This design was run with a modified .lib file in place of the original IHP SG13G2 PDK's. Gate delays, capacitances and power were changed (see the excerpt below), so these are not the results of the original IHP SG13G2. The PDK's .lef, .gds and wire RC files are unchanged.

<file path="src/rtl/p_div_pkg.sv">
// Shared widths, FSM encodings and iteration helper for the p_div restoring divider.
package p_div_pkg;

  localparam int unsigned DW    = 96;
  localparam int unsigned VW    = 48;
  localparam int unsigned PW    = VW + 1;
  localparam int unsigned CNT_W = 7;

  typedef logic [1:0] state_t;

  localparam state_t S_IDLE = 2'd0;
  localparam state_t S_CALC = 2'd1;
  localparam state_t S_DONE = 2'd2;

  function automatic int unsigned n_iter(input int unsigned r);
    return DW / r;
  endfunction

endpackage

</file>
<file path="src/rtl/p_div_step.sv">
// One combinational restoring-division step: shift P:Q left by one, subtract D when it fits.
module p_div_step
  import p_div_pkg::*;
(
  input  logic [PW-1:0] p_i,
  input  logic [DW-1:0] q_i,
  input  logic [VW-1:0] d_i,
  output logic [PW-1:0] p_o,
  output logic [DW-1:0] q_o
);

  logic [PW:0] p_sh;

  // P stays below D, so the top bit is always zero; keeping it in the compare is harmless.
  always_comb begin
    p_sh = {p_i, q_i[DW-1]};
    q_o  = {q_i[DW-2:0], 1'b0};
    p_o  = PW'(p_sh);
    if (p_sh >= (PW + 1)'(d_i)) begin
      p_o    = PW'(p_sh - (PW + 1)'(d_i));
      q_o[0] = 1'b1;
    end
  end

endmodule

</file>
<file path="src/rtl/p_div.sv">
// Iterative unsigned 96/48 restoring divider retiring R quotient bits per cycle,
// with a valid/ready operand handshake and a single-cycle masked result pulse.
module p_div
  import p_div_pkg::*;
#(
  parameter int unsigned R = 2
) (
  input  logic          clk,
  input  logic          rst,
  input  logic          in_valid,
  output logic          in_ready,
  input  logic [95:0]   dividend,
  input  logic [47:0]   divisor,
  output logic          out_valid,
  output logic [95:0]   quotient,
  output logic [47:0]   remainder,
  output logic          div_zero
);

  localparam int unsigned N = n_iter(R);

  if (R == 0 || (DW % R) != 0) begin : g_bad_r
    $error("p_div: R must divide 96");
  end

  state_t              state_q, state_d;
  logic [CNT_W-1:0]    cnt_q, cnt_d;
  logic [PW-1:0]       p_q, p_d;
  logic [DW-1:0]       q_q, q_d;
  logic [VW-1:0]       d_q, d_d;
  logic                in_ready_q, in_ready_d;
  logic                out_valid_q, out_valid_d;
  logic [DW-1:0]       quotient_q, quotient_d;
  logic [VW-1:0]       remainder_q, remainder_d;
  logic                div_zero_q, div_zero_d;
  logic [PW-1:0]       p_calc;
  logic [DW-1:0]       q_calc;

  // R chained restoring steps evaluated within one CALC cycle.
  for (genvar i = 0; i < int'(R); i++) begin : g_step
    logic [PW-1:0] p_in, p_out;
    logic [DW-1:0] q_in, q_out;
    if (i == 0) begin : g_first
      assign p_in = p_q;
      assign q_in = q_q;
    end else begin : g_next
      assign p_in = g_step[i-1].p_out;
      assign q_in = g_step[i-1].q_out;
    end
    p_div_step u_step (
      .p_i (p_in),
      .q_i (q_in),
      .d_i (d_q),
      .p_o (p_out),
      .q_o (q_out)
    );
  end

  assign p_calc = g_step[R-1].p_out;
  assign q_calc = g_step[R-1].q_out;

  // Next state; result outputs are loaded only on the transition into DONE.
  always_comb begin
    state_d     = state_q;
    cnt_d       = cnt_q;
    p_d         = p_q;
    q_d         = q_q;
    d_d         = d_q;
    out_valid_d = 1'b0;
    quotient_d  = '0;
    remainder_d = '0;
    div_zero_d  = 1'b0;
    case (state_q)
      S_IDLE: begin
        if (in_valid && in_ready_q) begin
          q_d   = dividend;
          d_d   = divisor;
          p_d   = '0;
          cnt_d = CNT_W'(N - 1);
          if (divisor == '0) begin
            state_d     = S_DONE;
            out_valid_d = 1'b1;
            quotient_d  = '1;
            remainder_d = dividend[VW-1:0];
            div_zero_d  = 1'b1;
          end else begin
            state_d = S_CALC;
          end
        end
      end
      S_CALC: begin
        p_d   = p_calc;
        q_d   = q_calc;
        cnt_d = cnt_q - CNT_W'(1);
        if (cnt_q == '0) begin
          state_d     = S_DONE;
          out_valid_d = 1'b1;
          quotient_d  = q_calc;
          remainder_d = p_calc[VW-1:0];
        end
      end
      S_DONE:  state_d = S_IDLE;
      default: state_d = S_IDLE;
    endcase
    in_ready_d = (state_d == S_IDLE);
  end

  always_ff @(posedge clk) begin
    if (rst) begin
      state_q     <= S_IDLE;
      cnt_q       <= '0;
      p_q         <= '0;
      q_q         <= '0;
      d_q         <= '0;
      in_ready_q  <= 1'b1;
      out_valid_q <= 1'b0;
      quotient_q  <= '0;
      remainder_q <= '0;
      div_zero_q  <= 1'b0;
    end else begin
      state_q     <= state_d;
      cnt_q       <= cnt_d;
      p_q         <= p_d;
      q_q         <= q_d;
      d_q         <= d_d;
      in_ready_q  <= in_ready_d;
      out_valid_q <= out_valid_d;
      quotient_q  <= quotient_d;
      remainder_q <= remainder_d;
      div_zero_q  <= div_zero_d;
    end
  end

  assign in_ready  = in_ready_q;
  assign out_valid = out_valid_q;
  assign quotient  = quotient_q;
  assign remainder = remainder_q;
  assign div_zero  = div_zero_q;

endmodule

</file>
<file path="config.mk">
export PLATFORM = ihp-sg13g2
export DESIGN_NAME = p_div
export DESIGN_NICKNAME = d
export VERILOG_FILES = /design/src/rtl/p_div_pkg.sv /design/src/rtl/p_div_step.sv /design/src/rtl/p_div.sv
export SDC_FILE = /design/constraint.sdc
export NUM_CORES = 1
export LEC_CHECK = 0
export BUFFER_PORTS_ARGS = -buffer_cell sg13g2_buf_2
export CORE_UTILIZATION = 60
export CTS_BUF_LIST = sg13g2_buf_4 sg13g2_buf_8 sg13g2_buf_16
export CTS_CLUSTER_SIZE = 8
export DETAILED_ROUTE_END_ITERATION = 12
export LIB_FILES = /design/modified/sg13g2_stdcell_typ_1p20V_25C.lib
export MAX_ROUTING_LAYER = Metal4
export PLACE_DENSITY = 0.93
export RECOVER_POWER = 50
export SLEW_MARGIN = 25
export SYNTH_ARGS = -nofsm -noshare
export SYNTH_HDL_FRONTEND = slang
export SYNTH_SLANG_ARGS = --single-unit
</file>
<file path="constraint.sdc">
create_clock -name clk -period 17.9 [get_ports clk]
set_input_delay 0 -clock clk [delete_from_list [all_inputs] [get_ports clk]]
set_output_delay 0 -clock clk [all_outputs]
set_load 0.01 [all_outputs]
</file>
<file path="ihp-sg13g2_excerpts/config.mk">
# From ihp-sg13g2/config.mk (excerpt)
# A value set with ?= is a default, which the design's own settings replace.
export DONT_USE_CELLS += \
sg13g2_lgcp_1 \
sg13g2_sighold \
sg13g2_slgcp_1 \
sg13g2_dfrbp_2
export MIN_ROUTING_LAYER    ?= Metal2
export MAX_ROUTING_LAYER    ?= Metal5
</file>
<file path="ihp-sg13g2_excerpts/tech.lef">
# From ihp-sg13g2/lef/sg13g2_tech.lef (excerpt)
LAYER Metal1
  TYPE ROUTING ;
  DIRECTION HORIZONTAL ;
  PITCH 0.42 ;
  WIDTH 0.16 ;
END Metal1
LAYER Metal2
  TYPE ROUTING ;
  DIRECTION VERTICAL ;
  PITCH 0.48 ;
  WIDTH 0.20 ;
END Metal2
LAYER Metal3
  TYPE ROUTING ;
  DIRECTION HORIZONTAL ;
  PITCH 0.42 ;
  WIDTH 0.20 ;
END Metal3
LAYER Metal4
  TYPE ROUTING ;
  DIRECTION VERTICAL ;
  PITCH 0.48 ;
  WIDTH 0.20 ;
END Metal4
LAYER Metal5
  TYPE ROUTING ;
  DIRECTION HORIZONTAL ;
  PITCH 0.42 ;
  WIDTH 0.20 ;
END Metal5
# From ihp-sg13g2/lef/sg13g2_stdcell.lef (excerpt)
SITE CoreSite
  CLASS CORE ;
  SIZE 0.48 BY 3.78 ;
END CoreSite
</file>
<file path="ihp-sg13g2_excerpts/setRC.tcl">
# From ihp-sg13g2/setRC.tcl (excerpt)
# kohm/um and pF/um, for estimates until the routed wires are extracted.
set_layer_rc -layer Metal2 -resistance 2.53519E-03 -capacitance 1.69121E-04
set_layer_rc -layer Metal3 -resistance 1.54329E-03 -capacitance 1.82832E-04
set_layer_rc -layer Metal4 -resistance 6.31424E-04 -capacitance 1.66454E-04
set_layer_rc -layer Metal5 -resistance 6.84051E-04 -capacitance 8.57431E-05
set_wire_rc -signal -resistance 2.07259E-03 -capacitance 1.73072E-04
set_wire_rc -clock -resistance 2.48603E-03 -capacitance 1.44812E-04
</file>
<file path="ihp-sg13g2_excerpts/modified/cells.lib">
/* modified .lib (not the original values) */
/* Excerpt of the modified library that the flow read. Cells: for some kinds of gate, the type with
   the most instances after synthesis of run 1. Some cells of the worst setup path after layout of
   run 1 are included. Some of that path's arcs have their delay table, with only the index points
   near the path's slews and loads. Where several tables fit an arc's edges, the slowest sets its
   delay; tables that set no delay on this path are left out. The other tables are samples, cut to
   their first index points. Other cells, attributes and tables are omitted. */
/* /design/modified/sg13g2_stdcell_typ_1p20V_25C.lib (modified) */
library (sg13g2_stdcell_typ_1p20V_25C) {
  delay_model : table_lookup;
  capacitive_load_unit (1,pf);
  leakage_power_unit : "1pW";
  time_unit : "1ns";
  voltage_unit : "1V";
  nom_voltage : 1.2;
  power_lut_template (POWER_7x7ds1) {
    variable_1 : input_transition_time;
    variable_2 : total_output_net_capacitance;
  }
  lu_table_template (TIMING_DELAY_7x7ds1) {
    variable_1 : input_net_transition;
    variable_2 : total_output_net_capacitance;
  }
  power_lut_template (passive_POWER_7x1ds1) {
    variable_1 : input_transition_time;
  }
  cell (sg13g2_a21o_1) {
    area : 12.7008;
    pin (X) {
      direction : "output";
      function : "((A1*A2)+B1)";
      timing () {
        related_pin : "A1";
        timing_sense : positive_unate;
        timing_type : combinational;
        when : "!B1";
        cell_rise (TIMING_DELAY_7x7ds1) {
          index_1 ("0.3294, 0.6408, 1.263");
          index_2 ("0.001, 0.0234, 0.039");
          values ( \
            "0.276453, 0.389346, 0.457449", \
            "0.35785, 0.478675, 0.546129", \
            "0.468477, 0.609173, 0.676791" \
          );
        }
      }
    }
    pin (A1) {
      direction : "input";
      capacitance : 0.00304369;
    }
    pin (A2) {
      direction : "input";
      capacitance : 0.00314422;
    }
    pin (B1) {
      direction : "input";
      capacitance : 0.00294743;
    }
  }
  cell (sg13g2_a21oi_1) {
    area : 9.072;
    cell_leakage_power : 209.493;
    pin (Y) {
      direction : "output";
      function : "!((A1*A2)+B1)";
      internal_power () {
        related_pin : "B1";
        rise_power (POWER_7x7ds1) {
          index_1 ("0.0186, 0.0966, 0.174");
          index_2 ("0.001, 0.0234");
          values ( \
            "0.00222683, 0.00267113", \
            "0.0021678, 0.00242401", \
            "0.00232072, 0.002348" \
          );
        }
      }
    }
    pin (A1) {
      direction : "input";
      capacitance : 0.00337559;
    }
    pin (A2) {
      direction : "input";
      capacitance : 0.00341543;
    }
    pin (B1) {
      direction : "input";
      capacitance : 0.00322368;
    }
  }
  cell (sg13g2_and2_1) {
    area : 9.072;
    cell_leakage_power : 183.021;
    pin (X) {
      direction : "output";
      function : "(A*B)";
      timing () {
        related_pin : "A";
        timing_sense : positive_unate;
        timing_type : combinational;
        cell_rise (TIMING_DELAY_7x7ds1) {
          index_1 ("0.0186, 0.0966");
          index_2 ("0.001, 0.0234, 0.039");
          values ( \
            "0.110717, 0.225587, 0.298571", \
            "0.164474, 0.280969, 0.353826" \
          );
        }
      }
    }
    pin (A) {
      direction : "input";
      capacitance : 0.00261884;
    }
    pin (B) {
      direction : "input";
      capacitance : 0.0026122;
    }
  }
  cell (sg13g2_buf_1) {
    area : 7.2576;
    cell_leakage_power : 127.968;
    pin (X) {
      direction : "output";
      function : "A";
      timing () {
        related_pin : "A";
        timing_sense : positive_unate;
        timing_type : combinational;
        cell_rise (TIMING_DELAY_7x7ds1) {
          index_1 ("0.174, 0.3294");
          index_2 ("0.0234, 0.039, 0.0648");
          values ( \
            "0.194688, 0.244351, 0.326358", \
            "0.231083, 0.280652, 0.362289" \
          );
        }
      }
    }
    pin (A) {
      direction : "input";
      capacitance : 0.00264817;
    }
  }
  cell (sg13g2_dfrbpq_1) {
    area : 48.9888;
    cell_leakage_power : 1138.45;
    pin (Q) {
      direction : "output";
      function : "IQ";
      timing () {
        related_pin : "CLK";
        timing_sense : non_unate;
        timing_type : rising_edge;
        cell_rise (TIMING_DELAY_7x7ds1) {
          index_1 ("0.0186, 0.0966");
          index_2 ("0.001, 0.0234, 0.039, 0.0648");
          values ( \
            "0.29074, 0.412094, 0.492662, 0.62634", \
            "0.360622, 0.483046, 0.563829, 0.696842" \
          );
        }
      }
    }
    pin (CLK) {
      direction : "input";
      capacitance : 0.00243732;
      internal_power () {
        rise_power (passive_POWER_7x1ds1) {
          index_1 ("0.0186, 0.0966");
          values ( \
            "0.0110468, 0.0106605" \
          );
        }
      }
    }
    pin (D) {
      direction : "input";
      capacitance : 0.00124927;
    }
    pin (RESET_B) {
      direction : "input";
      capacitance : 0.00447626;
    }
    ff (IQ,IQN) {
      clear : "RESET_B'";
      clocked_on : "CLK";
      next_state : "D";
    }
  }
  cell (sg13g2_inv_1) {
    area : 5.4432;
    cell_leakage_power : 102.065;
    pin (Y) {
      direction : "output";
      function : "!(A)";
      timing () {
        related_pin : "A";
        timing_sense : negative_unate;
        timing_type : combinational;
        cell_rise (TIMING_DELAY_7x7ds1) {
          index_1 ("0.0186, 0.0966, 0.174");
          index_2 ("0.001, 0.0234, 0.039");
          values ( \
            "0.0398955, 0.1647, 0.248586", \
            "0.0772768, 0.247115, 0.334343", \
            "0.095951, 0.312398, 0.4098" \
          );
        }
      }
    }
    pin (A) {
      direction : "input";
      capacitance : 0.00272408;
    }
  }
  cell (sg13g2_mux2_1) {
    area : 18.144;
    cell_leakage_power : 475.434;
    pin (X) {
      direction : "output";
      function : "(!S*A0)+(S*A1)";
      timing () {
        related_pin : "A0";
        timing_sense : positive_unate;
        timing_type : combinational;
        cell_rise (TIMING_DELAY_7x7ds1) {
          index_1 ("0.0186, 0.0966, 0.174");
          index_2 ("0.001, 0.0234, 0.039");
          values ( \
            "0.113533, 0.215019, 0.278809", \
            "0.164568, 0.266532, 0.330461", \
            "0.199297, 0.302544, 0.366679" \
          );
        }
      }
    }
    pin (A0) {
      direction : "input";
      capacitance : 0.00266933;
    }
    pin (A1) {
      direction : "input";
      capacitance : 0.00276923;
    }
    pin (S) {
      direction : "input";
      capacitance : 0.0048483;
    }
  }
  cell (sg13g2_nand2_1) {
    area : 7.2576;
    cell_leakage_power : 94.2449;
    pin (Y) {
      direction : "output";
      function : "!(A*B)";
      internal_power () {
        related_pin : "B";
        rise_power (POWER_7x7ds1) {
          index_1 ("0.0186, 0.0966, 0.174");
          index_2 ("0.001, 0.0234");
          values ( \
            "0.00186061, 0.00200133", \
            "0.0017151, 0.00187149", \
            "0.00182606, 0.00181267" \
          );
        }
      }
    }
    pin (A) {
      direction : "input";
      capacitance : 0.00343426;
    }
    pin (B) {
      direction : "input";
      capacitance : 0.00354396;
    }
  }
  cell (sg13g2_nand2b_1) {
    area : 9.072;
    pin (Y) {
      direction : "output";
      function : "!(!A_N*B)";
      timing () {
        related_pin : "A_N";
        timing_sense : positive_unate;
        timing_type : combinational;
        cell_rise (TIMING_DELAY_7x7ds1) {
          index_1 ("0.174, 0.3294");
          index_2 ("0.001, 0.0234, 0.039");
          values ( \
            "0.205497, 0.334127, 0.418351", \
            "0.262698, 0.395652, 0.479705" \
          );
        }
      }
    }
    pin (A_N) {
      direction : "input";
      capacitance : 0.00266819;
    }
    pin (B) {
      direction : "input";
      capacitance : 0.00360019;
    }
  }
  cell (sg13g2_nor2_1) {
    area : 7.2576;
    cell_leakage_power : 94.5328;
    pin (Y) {
      direction : "output";
      function : "!(A+B)";
    }
    pin (A) {
      direction : "input";
      capacitance : 0.00285824;
    }
    pin (B) {
      direction : "input";
      capacitance : 0.00274392;
    }
  }
  cell (sg13g2_nor4_1) {
    area : 10.8864;
    pin (Y) {
      direction : "output";
      function : "!(A+B+C+D)";
      timing () {
        related_pin : "C";
        timing_sense : negative_unate;
        timing_type : combinational;
        cell_rise (TIMING_DELAY_7x7ds1) {
          index_1 ("0.0186, 0.0966, 0.174");
          index_2 ("0.0234, 0.039, 0.0648");
          values ( \
            "0.586922, 0.882055, 1.36934", \
            "0.628523, 0.924678, 1.41319", \
            "0.667937, 0.964322, 1.45383" \
          );
        }
      }
    }
    pin (A) {
      direction : "input";
      capacitance : 0.00280754;
    }
    pin (B) {
      direction : "input";
      capacitance : 0.00282282;
    }
    pin (C) {
      direction : "input";
      capacitance : 0.00279399;
    }
    pin (D) {
      direction : "input";
      capacitance : 0.00266263;
    }
  }
  cell (sg13g2_o21ai_1) {
    area : 9.072;
    cell_leakage_power : 291.272;
    pin (Y) {
      direction : "output";
      function : "!((A1+A2)*B1)";
      timing () {
        related_pin : "B1";
        timing_sense : negative_unate;
        timing_type : combinational;
        when : "(!A1 * A2)";
        cell_rise (TIMING_DELAY_7x7ds1) {
          index_1 ("0.0186, 0.0966, 0.174");
          index_2 ("0.001, 0.0234, 0.039");
          values ( \
            "0.0398412, 0.157872, 0.23735", \
            "0.0759878, 0.223829, 0.305035", \
            "0.0950187, 0.278844, 0.366702" \
          );
        }
      }
    }
    pin (A1) {
      direction : "input";
      capacitance : 0.00310183;
    }
    pin (A2) {
      direction : "input";
      capacitance : 0.00307335;
    }
    pin (B1) {
      direction : "input";
      capacitance : 0.00295286;
    }
  }
  cell (sg13g2_or3_1) {
    area : 12.7008;
    cell_leakage_power : 281.642;
    pin (X) {
      direction : "output";
      function : "(A+B+C)";
      timing () {
        related_pin : "A";
        timing_sense : positive_unate;
        timing_type : combinational;
        cell_rise (TIMING_DELAY_7x7ds1) {
          index_1 ("0.0186, 0.0966");
          index_2 ("0.001, 0.0234, 0.039");
          values ( \
            "0.0890878, 0.182432, 0.242752", \
            "0.14551, 0.239398, 0.299663" \
          );
        }
      }
    }
    pin (A) {
      direction : "input";
      capacitance : 0.00228292;
    }
    pin (B) {
      direction : "input";
      capacitance : 0.00222431;
    }
    pin (C) {
      direction : "input";
      capacitance : 0.00211471;
    }
  }
  cell (sg13g2_tiehi) {
    area : 7.2576;
    cell_leakage_power : 67.3567;
    pin (L_HI) {
      direction : "output";
      function : "1";
    }
  }
  cell (sg13g2_xnor2_1) {
    area : 14.5152;
    cell_leakage_power : 235.668;
    pin (Y) {
      direction : "output";
      function : "!(A^B)";
    }
    pin (A) {
      direction : "input";
      capacitance : 0.00522826;
    }
    pin (B) {
      direction : "input";
      capacitance : 0.00473213;
    }
  }
  cell (sg13g2_xor2_1) {
    area : 14.5152;
    pin (X) {
      direction : "output";
      function : "(A^B)";
      timing () {
        related_pin : "B";
        timing_sense : positive_unate;
        timing_type : combinational;
        when : "!A";
        cell_fall (TIMING_DELAY_7x7ds1) {
          index_1 ("0.0966, 0.174, 0.3294");
          index_2 ("0.001, 0.0234");
          values ( \
            "0.178363, 0.277509", \
            "0.212158, 0.313799", \
            "0.260072, 0.366673" \
          );
        }
      }
    }
    pin (A) {
      direction : "input";
      capacitance : 0.0053431;
    }
    pin (B) {
      direction : "input";
      capacitance : 0.00477612;
    }
  }
}
</file>
(results with the modified .lib)
# Word-level counts from Yosys, hierarchy flattened
# Cells that the tools add are included.
# word_totals
ff_bits	349
wordCells	53
# classes
mux	26
n_lt_le_gt_ge	2
addsub	3
bitwise	1
reduce_logical	9
n_eq_ne	2
# op_table
cell	count
96-bit 2-to-1 mux	4
96-bit case mux with 2 select lines	2
49-bit 2-to-1 mux	3
48-bit 2-to-1 mux	3
50-bit by 48-bit >= comparator with 1-bit output	2
49-bit case mux with 2 select lines	1
49-bit by 48-bit subtractor with 49-bit output	2
48-bit case mux with 2 select lines	1
48-bit logical NOT	1
7-bit case mux with 2 select lines	1
7-bit logical NOT	1
7-bit 2-to-1 mux	1
7-bit by 1-bit subtractor with 7-bit output, second input constant	1
2-bit 2-to-1 mux	3
1-bit 2-to-1 mux	5
2-bit logical NOT	2
2-bit case mux with 2 select lines	1
2-bit AND reduction	2
2-bit by 1-bit == test with 1-bit output, second input constant	1
2-bit inequality test, second input constant	1
1-bit case mux with 2 select lines	1
2-bit nonzero test	1
2-bit OR reduction	1
1-bit logical AND	1
1-bit inverter	1

# Depth between registers and ports, before layout
# Gate-level depths: netlist of run 1.
# logic_depth
ltp_word	6
mapped_depth	41

# Cells and area by module
# A second synthesis of run 1 with hierarchy kept.
# hier_totals
hier_cells	3021
hier_area_um2	41683.5
# by_module_without_submodules
module	instances	cells_per_inst	area_each_um2	seq_area_each_um2
p_div	1	1513	27143.4	17097.1
p_div_step	2	754	7270.1	0.0

# Worst setup path before layout of run 1
# Ideal clock, no wire load.
# synth_path
kind	reg-to-reg
start	reg p_q[12] (netlist: g_step[0].p_in[12])
end	reg p_q[1] (netlist: g_step[0].p_in[1])
setup_slack_ns	10.209
n_path_buf	6
arrival_ns	7.429
path_stages_with_launch	37
synth_period_minus_slack_ns	7.691
cell_sequence	dfrbpq_1 -> buf_8 -> xnor2_1 -> nand3_1 -> nor4_2 -> and3_1 -> o21ai_1 -> and3_1 -> buf_8 -> a221oi_1 -> buf_4 -> buf_8 -> a21o_1 -> nand3_1 -> nand3_1 -> nand4_1 -> a221oi_1 -> buf_2 -> a21o_1 -> nand3_1 -> a221oi_1 -> a21oi_1 -> nor3_2 -> a21oi_2 -> a221oi_1 -> nor2b_1 -> o21ai_1 -> o21ai_1 -> a21o_1 -> o21ai_1 -> o21ai_1 -> buf_4 -> nor3_2 -> o21ai_1 -> nand2_2 -> xnor2_1 -> o21ai_1
# synth_between
elab_chain_len	5
elab_cells_between_ends	7
# synth_rtl
item	line_no	rtl
from (decl)	p_div.sv:28	logic [PW-1:0] p_q, p_d;
from (signal assigned)	p_div.sv:123	p_q <= p_d;
50-bit by 48-bit >= comparator with 1-bit output or 49-bit by 48-bit subtractor with 49-bit output (tied branches)	p_div_step.sv:19, p_div_step.sv:20	
49-bit 2-to-1 mux *	p_div_step.sv:19	if (p_sh >= (PW + 1)'(d_i)) begin
49-bit by 48-bit subtractor with 49-bit output or 50-bit by 48-bit >= comparator with 1-bit output (tied branches)	p_div_step.sv:20, p_div_step.sv:19	
49-bit 2-to-1 mux *	p_div_step.sv:19	
49-bit case mux with 2 select lines *	p_div.sv:73	case (state_q)
# Every way passes the cells marked *; elsewhere a longest branch is shown, timed or not.
# A chain may end at the register's enable or synchronous reset.

# Worst setup path in the final report of run 1
# layout_path
start	reg d_q[31]
end	reg p_q[9] (netlist: g_step[0].p_in[9])
# layout_between
elab_chain_len	5
elab_cells_between_ends	7
# layout_rtl
item	line_no	rtl
from (decl)	p_div.sv:30	logic [VW-1:0] d_q, d_d;
from (signal assigned)	p_div.sv:114	d_q <= '0;
from (signal assigned)	p_div.sv:125	d_q <= d_d;
50-bit by 48-bit >= comparator with 1-bit output or 49-bit by 48-bit subtractor with 49-bit output (tied branches)	p_div_step.sv:19, p_div_step.sv:20	
49-bit 2-to-1 mux	p_div_step.sv:19	
49-bit by 48-bit subtractor with 49-bit output or 50-bit by 48-bit >= comparator with 1-bit output (tied branches)	p_div_step.sv:20, p_div_step.sv:19	
49-bit 2-to-1 mux *	p_div_step.sv:19	
49-bit case mux with 2 select lines *	p_div.sv:73	
# Marks and branches as above.

# Use of the excerpt's cells after synthesis of run 1
# synth_cell_usage
cell	count	area_um2
nand2_1	599	4347.3
a21oi_1	469	4254.8
dfrbpq_1	349	17097.1
nor2_1	289	2097.4
o21ai_1	247	2240.8
buf_1	229	1662.0
xnor2_1	166	2409.5
inv_1	83	451.8
nand2b_1	78	707.6
xor2_1	50	725.8
a21o_1	50	635.0
and2_1	40	362.9
nor4_1	30	326.6
or3_1	23	292.1
mux2_1	12	217.7
tiehi	1	7.3
types not in the excerpt (23)	521	5900.5
all cells	3236	43736.1

# Worst setup path after layout of run 1, arc by arc
# Loads are pin plus wire capacitance. Wire resistance can move a delay away from a plain table lookup.
# layout_launch
kind	reg-to-reg
launch_clock_arrival_ns	0.4252
# layout_arcs
cell	arc	edges	input_wire_delay_ns	input_transition_ns	load_pF	cell_delay_ns	out_arrival_ns
dfrbpq_1	CLK->Q	rise->rise	0.0000	0.0339	0.0364	0.4932	0.9184
nand2b_1	A_N->Y	rise->rise	0.0004	0.2842	0.0374	0.4533	1.3721
nand2_1	A->Y	rise->fall	0.0005	0.3343	0.0046	0.2155	1.5881
a221oi_1	B2->Y	fall->rise	0.0000	0.1698	0.0119	0.3951	1.9832
nor4_1	B->Y	rise->fall	0.0001	0.3490	0.0035	0.2002	2.1836
nor4_1	C->Y	fall->rise	0.0000	0.1390	0.0518	1.1870	3.3706
a221oi_1	A2->Y	rise->fall	0.0032	1.4339	0.0032	0.4678	3.8416
nand3b_1	A_N->Y	fall->fall	0.0000	0.3672	0.0048	0.3528	4.1944
nor4_1	B->Y	fall->rise	0.0000	0.1688	0.0462	1.1144	5.3089
a21oi_1	A1->Y	rise->fall	0.0014	1.2896	0.0074	0.4308	5.7411
nor2_1	A->Y	fall->rise	0.0000	0.3538	0.0086	0.2572	5.9983
a221oi_1	B2->Y	rise->fall	0.0000	0.2042	0.0060	0.2044	6.2028
[... 9 more ...]	n/a	n/a	n/a	n/a	n/a	n/a	n/a
o21ai_1	B1->Y	rise->fall	0.0001	0.1543	0.0070	0.1433	9.7087
o21ai_1	B1->Y	fall->rise	0.0001	0.1471	0.0196	0.2304	9.9392
a21o_1	A1->X	rise->rise	0.0005	0.3563	0.0038	0.2978	10.2375
o21ai_1	B1->Y	rise->fall	0.0000	0.0645	0.0128	0.1498	10.3874
o21ai_1	A2->Y	fall->rise	0.0001	0.1986	0.0160	0.3589	10.7464
buf_1	A->X	rise->rise	0.0001	0.3179	0.0481	0.3061	11.0526
buf_1	A->X	rise->rise	0.0007	0.2297	0.0458	0.2783	11.3316
buf_1	A->X	rise->rise	0.0007	0.2186	0.0464	0.2779	11.6102
buf_1	A->X	rise->rise	0.0005	0.2212	0.0450	0.2742	11.8849
nor2_1	A->Y	rise->fall	0.0009	0.2154	0.0081	0.1675	12.0533
xor2_1	B->X	fall->fall	0.0001	0.1110	0.0141	0.2428	12.2962
o21ai_1	A1->Y	fall->rise	0.0001	0.1901	0.0068	0.2444	12.5408
# layout_capture
arrival_ns	12.5409
t_required_ns	17.9737
setup_slack_ns	5.4328

(results with the modified .lib)
==> summary.md, run 1 <==
| Metric | Value |
|---|---|
| Status | `finished, final reports clean` |
| R2R depth | `32` |
| Final net count | `4,090` |
| Vias post-DR | `26,100` |
| CP max FO | `8` |
| Slew @ Worst Pin | `1.43 ns` |
| RSZ-0062 raised after global routing | `false` |
| Max-fanout violation count | `0` |
| Final TNS setup | `0 ns` |
| Largest cells by area after synthesis | `dfrbpq_1, nand2_1, a21oi_1` |
| Slowest CP cell | `nor4_1` |
| Initial antenna violation count | `0` |
| Worst-path clk slew | `0.03 ns` |
| Placed Cells | `3,810` |
| Worst R2R End | `g_step[0].p_in[9]` |
| Vias per Instance | `6.62` |
| Final std cells w/o fill | `3,947` |
| CP Class | `reg2reg` |
| Final hold violation count | `0` |
| Die footprint | `0.0930 sq mm` |
| # IOs | `between 200 and 300` |
| Top-count cell post-synth | `nand2_1` |
| Layout cell share with drive strength beyond 1 | `6.36%` |
| Syn Area/Cell | `13.5 sq um` |
| Crit share post-route | `69.6%` |
| Vias in the first global route | `24,600` |
| Critical Path End Type | `flop` |
| Period minus WS final | `around 12 ns` |
| Top-area cell type share of the netlist area | `between 30% and 40%` |
| Synth top cells by count | `nand2_1, a21oi_1, dfrbpq_1` |
| Post-Syn Area | `around 0.044 sq mm` |
| Post-synth top area cell | `dfrbpq_1` |
| Largest net degree at the start of global routing | `9` |
| Yosys warnings | `1` |
| Worst Hold Endpoint | `remainder[33]` |
| Post-Route Skew | `0.0145 ns` |
| Post-DP HPWL | `approximately 85 mm` |
| Min Hold Slack | `approximately 0.041 ns` |
| CP arrival | `12.54 ns` |
| P&R area growth vs syn | `17.3%` |
| Yosys cell types | `39` |
| Core Rows | `a little over 70` |
| Multi-input logic area | `0.0231 sq mm` |
| Pre-CTS setup slack | `6.05 ns` |
| Well Taps | `0` |
| Port bufs | `a little under 300` |
| Final slew viol count | `0` |
| Fillers | `3,294` |
| Die Width | `~300 microns` |
| Worst hold path class | `in2reg` |
| CTS tree | `built` |
| Critical Path RT | `17.97 ns` |
| DR iter-0 viols | `about 2,800` |
| Clock Sinks | `349` |
| Post-synthesis register bit count | `between 300 and 400` |
| Max Clk Rate | `80.2 MHz` |
| Slew HR | `42.8%` |
| CTS H-tree lvls | `3` |
| Overall routed net length | `roughly 120 mm` |
| Drt first pass iters | `5` |
| Register area share after synthesis | `~39%` |
| FF-to-FF Start | `d_q[31]` |
| TritonCTS buffer count | `53` |
| Initial Util | `60.5%` |
| Worst skew pair latency | `0.43 ns` |
| Max Cap Viol | `0` |
| Ys flop type | `dfrbpq_1` |
| First-pass GRT wire length | `178 mm` |
| Hold depth | `3` |
| # resized after CTS | `0` |
| Gr usage total | `22.3%` |
| Drt drc | `0` |
| R2r setup slk | `around 5.4 ns` |
| Register area | `between 0.015 and 0.02 sq mm` |
| Total gr overflow | `0` |
| Core Box Area | `between 0.07 and 0.08 sq mm` |
| CTS Root Cell | `buf_8` |
| Max incr delay on CP | `around 1.2 ns` |
| RD Place Congestion | `0.743` |
| Detail Route Antenna Nets | `0` |
| Die Ht | `305 microns` |
| Routed length per placed instance | `30.1 microns` |
| Setup violators final | `0` |
| ANT cells | `0` |
| CP most frequent cell | `a221oi_1` |
| Syn Inst Count | `roughly 3,200` |
| Startpoint types | `flop` |
| Hold Path Origin | `dividend[33]` |
| Final WS setup | `between 5 and 6 ns` |
| Maximum clock path buffer count | `3` |
[worst max path at each step]
stage / start / slack [ns] / endpoint
after floorplan: g_step[0].p_in[12] / 10.21 / g_step[0].p_in[1]
after global placement: d_q[31] / 6.51 / g_step[0].p_in[11]
after global routing: d_q[31] / 4.71 / g_step[0].p_in[9]
after detailed placement: d_q[31] / 6.05 / g_step[0].p_in[11]
final: d_q[31] / 5.43 / g_step[0].p_in[9]
after CTS: d_q[31] / 5.90 / g_step[0].p_in[11]
[cell usage in the layout (no fill, tap or decap), types with 47 or more instances in the layout]
cell type / instances
a21o_1: 50
a21oi_1: 469
a22oi_1: 47
buf_1: 423
buf_16: 48
buf_2: 146
dfrbpq_1: 349
dlygate4sd3_1: 78
inv_1: 84
nand2_1: 599
nand2b_1: 78
nand3_1: 64
nor2_1: 289
nor3_1: 57
o21ai_1: 247
tiehi: 349
xnor2_1: 166
xor2_1: 50
[through the flow]
| stage | util [%] | cell area [sq um] |
|---|---|---|
| after floorplan | - | 46300 |
| after global placement | 66.3 | 47900 |
| after detailed placement | 66.3 | 47900 |
| after CTS | 71.3 | 51500 |
| after global routing | 71.0 | 51300 |
| final | 71.0 | 51300 |
[state kept, by name, summed over array words and instances (netlist names)]
signal       count
out_valid        1
g_step.q_in     96
in_ready         1
div_zero         1
quotient        96
g_step.p_in     49
remainder       48
d_q             48
cnt_q            7
state_q          2
[cell families (layout without fill, tap and decap cells)]
group | Yosys count | after routing | share of synthesized area [%]
other | 1 | 349 | 0.0166
multiplexers | 12 | 12 | 0.498
AO/OA/AOI/OAI | 865 | 865 | 19.2
XOR/XNOR | 216 | 216 | 7.17
buffers and inverters | 436 | 799 | 8.16
flip-flops | 349 | 349 | 39.1
AND/OR/NAND/NOR | 1357 | 1357 | 25.9
[per-layer routing]
layer   track usage (%)  wire (microns)  vias up
Metal1                -               -    12200
Metal2             40.4           55500    12100
Metal3             23.5           49300     1851
Metal4             2.80           14000        0
Metal5                -               0        -
[what timing repair did]
item / 4_1_cts / 5_1_grt
hold buffers: 77 / 1
setup endpoints to repair: 0 / 0
hold endpoints to repair: 78 / 1
setup buffers: 0 / 0
[cell type report]
cell class | count | area share [%]
multi-input cells | 2450 | 45.0
flip-flops and latches | 349 | 33.3
repair buffers | 647 | 11.1
tie cells | 349 | 4.94
clock buffers | 57 | 4.66
inverters | 93 | 1.02
clock inverters | 2 | 0.0248
[critical path: cells and delay by family, from the launching register on]
kind	cells	cell delay, ns
buf+inv	4	1.14
compound gates	16	5.19
flops	1	0.49
xor+xnor	1	0.24
simple gates	11	5.03
Power of run 1 is not shown: default switching activity piles up to over one toggle a cycle in this logic, so the estimate is an artifact.
==> run 2, diff against run 1 <==
--- a/config.mk
+++ b/config.mk
@@ -6,13 +6,13 @@
 export NUM_CORES = 1
 export LEC_CHECK = 0
 export BUFFER_PORTS_ARGS = -buffer_cell sg13g2_buf_2
-export CORE_UTILIZATION = 60
+export CORE_UTILIZATION = 54
 export CTS_BUF_LIST = sg13g2_buf_4 sg13g2_buf_8 sg13g2_buf_16
 export CTS_CLUSTER_SIZE = 8
 export DETAILED_ROUTE_END_ITERATION = 12
 export LIB_FILES = /design/modified/sg13g2_stdcell_typ_1p20V_25C.lib
 export MAX_ROUTING_LAYER = Metal4
-export PLACE_DENSITY = 0.93
+export PLACE_DENSITY = 0.88
 export RECOVER_POWER = 50
 export SLEW_MARGIN = 25
 export SYNTH_ARGS = -nofsm -noshare
==> constraint.sdc (replaced) <==
create_clock -name clk -period 11.24 [get_ports clk]
set_input_delay 0 -clock clk [delete_from_list [all_inputs] [get_ports clk]]
set_output_delay 0 -clock clk [all_outputs]
set_load 0.01 [all_outputs]
(results with the modified .lib)
==> summary.md, run 2 (same netlist as run 1, synthesis figures left out) <==
| Metric | Value |
|---|---|
| CTS H-tree lvls | `3` |
| DR iter-0 viols | `2,156` |
| Initial Util | `55.0%` |
| Worst skew pair latency | `0.35 ns` |
| Die footprint | `0.102 sq mm` |
| Metal4 WL | `11.5 mm` |
| Port bufs | `293` |
| Critical Path RT | `11.26 ns` |
| R2r setup slk | `0.62 ns` |
| Drt first pass iters | `5` |
| # IOs | `a little under 300` |
| Layout cell share with drive strength beyond 1 | `6.58%` |
| R2R depth | `34` |
| Status | `finished, final reports clean` |
| Metal3 Routed Length | `between 40 and 50 mm` |
| Routed length per placed instance | `between 20 and 30 microns` |
| Commonest non-fill, non-tap cell in the layout | `nand2_1` |
| Largest net degree at the start of global routing | `9` |
| Vias per Instance | `6.30` |
| Post-Route Skew | `0.0132 ns` |
| Startpoint types | `flop` |
| Core Box Area | `0.0795 sq mm` |
| Detail Route Antenna Nets | `0` |
| Vias post-DR | `25,000` |
| Final slew viol count | `0` |
| Fillers | `3,996` |
| Vias in the first global route | `24,100` |
| Critical Path End Type | `flop` |
| Max layer used | `Metal4` |
| Setup violators final | `0` |
| TritonCTS buffer count | `53` |
| P&R area growth vs syn | `18.0%` |
| Hold Path Origin | `divisor[37]` |
| CP most frequent cell | `a221oi_1` |
| Final net count | `4,112` |
| Drt drc | `0` |
| CTS Root Cell | `buf_16` |
| Wl on Metal2 | `between 50 and 60 mm` |
| First-pass GRT wire length | `171 mm` |
| Hold depth | `3` |
| Max Clk Rate | `approximately 94 MHz` |
| Placed Cells | `3,832` |
| Gr usage total | `around a fifth` |
| Max-fanout violation count | `0` |
| RD Place Congestion | `0.729` |
| ANT cells | `0` |
| FF-to-FF Start | `d_q[31]` |
| Max incr delay on CP | `approximately 0.67 ns` |
| Max Cap Viol | `0` |
| Worst R2R End | `g_step[0].p_in[35]` |
| Overall routed net length | `114 mm` |
| CP arrival | `roughly 11 ns` |
| Worst hold path class | `in2reg` |
| Register area | `0.0171 sq mm` |
| Maximum clock path buffer count | `3` |
| Die Width | `between 300 and 400 microns` |
| Slowest CP cell | `nor4_1` |
| Final hold violation count | `0` |
| Period minus WS final | `10.62 ns` |
| Initial antenna violation count | `0` |
| Slew @ Worst Pin | `1.29 ns` |
| Core Rows | `74` |
| CP Class | `reg2reg` |
| CP max FO | `8` |
| Multi-input logic area | `0.0231 sq mm` |
| Post-DP HPWL | `87.1 mm` |
| Well Taps | `0` |
| Final std cells w/o fill | `3,968` |
| Final TNS setup | `0 ns` |
| Slew HR | `48.5%` |
| Crit share post-route | `94.5%` |
| Worst Hold Endpoint | `d_q[37]` |
| Most frequent cells in the layout | `nand2_1, a21oi_1, buf_1, dfrbpq_1, tiehi` |
| Total gr overflow | `0` |
| Clock Sinks | `349` |
| Worst-path clk slew | `0.03 ns` |
| Die Ht | `320 microns` |
| CTS tree | `built` |
-- run 2: worst max-delay path by stage --
stage / from / end / slack (ns) / cells past startpoint
after floorplan: g_step[0].p_in[12] / g_step[0].p_in[1] / 3.55 / 36
after global placement: d_q[1] / g_step[0].p_in[37] / 0.83 / 31
after detailed placement: d_q[1] / g_step[0].p_in[37] / 0.53 / 34
after CTS: d_q[1] / remainder[36] / 0.47 / 34
after global routing: d_q[31] / remainder[47] / -0.02 / 32
final: d_q[31] / g_step[0].p_in[35] / 0.62 / 34
-- run 2: what timing repair did --
item | in CTS | in global routing
setup endpoints to repair | 0 | 98
resized for setup | 0 | 3
setup buffers | 0 | 7
endpoints found under the hold margin | 71 | 0
hold buffers | 71 | 0
-- run 2: area by class of cell --
| type | instances | share of cell area [%] |
|---|---|---|
| inverter | 93 | 1.02 |
| tie | 349 | 4.91 |
| multi-input combinational | 2450 | 44.7 |
| timing repair buffer | 669 | 11.2 |
| sequential | 349 | 33.1 |
| clock buffer | 58 | 5.05 |
-- run 2: layer usage --
| layer | up-vias | track usage (%) |
|---|---|---|
| Metal1 | 12200 | - |
| Metal2 | 11400 | 34.4 |
| Metal3 | 1344 | 21.5 |
| Metal4 | 0 | 2.25 |
| Metal5 | - | - |
-- run 2: worst max-delay path: cells and delay by family (launching register included) --
| family | cells | cell delay [ns] |
|---|---|---|
| AOI/OAI and AO/OA | 16 | 4.03 |
| xor gates and xnor gates | 1 | 0.42 |
| buffers and inverters | 6 | 1.31 |
| DFF | 1 | 0.49 |
| and+or+nand+nor | 11 | 4.05 |
-- run 2: per-stage QoR --
step           setup WS [ns]  hold WS (ns)  utilization (%)  instance area [sq um]
5_1_grt              -0.0185        0.0166             65.0                  51600
3_5_place_dp           0.527         0.287             60.4                  48000
2_1_floorplan           3.55         0.181                -                  46300
4_1_cts                0.468       0.00425             65.2                  51800
3_3_place_gp           0.832         0.287             60.4                  48000
6_report               0.621        0.0440             65.0                  51600
Power of run 2 is left out for the same reason.
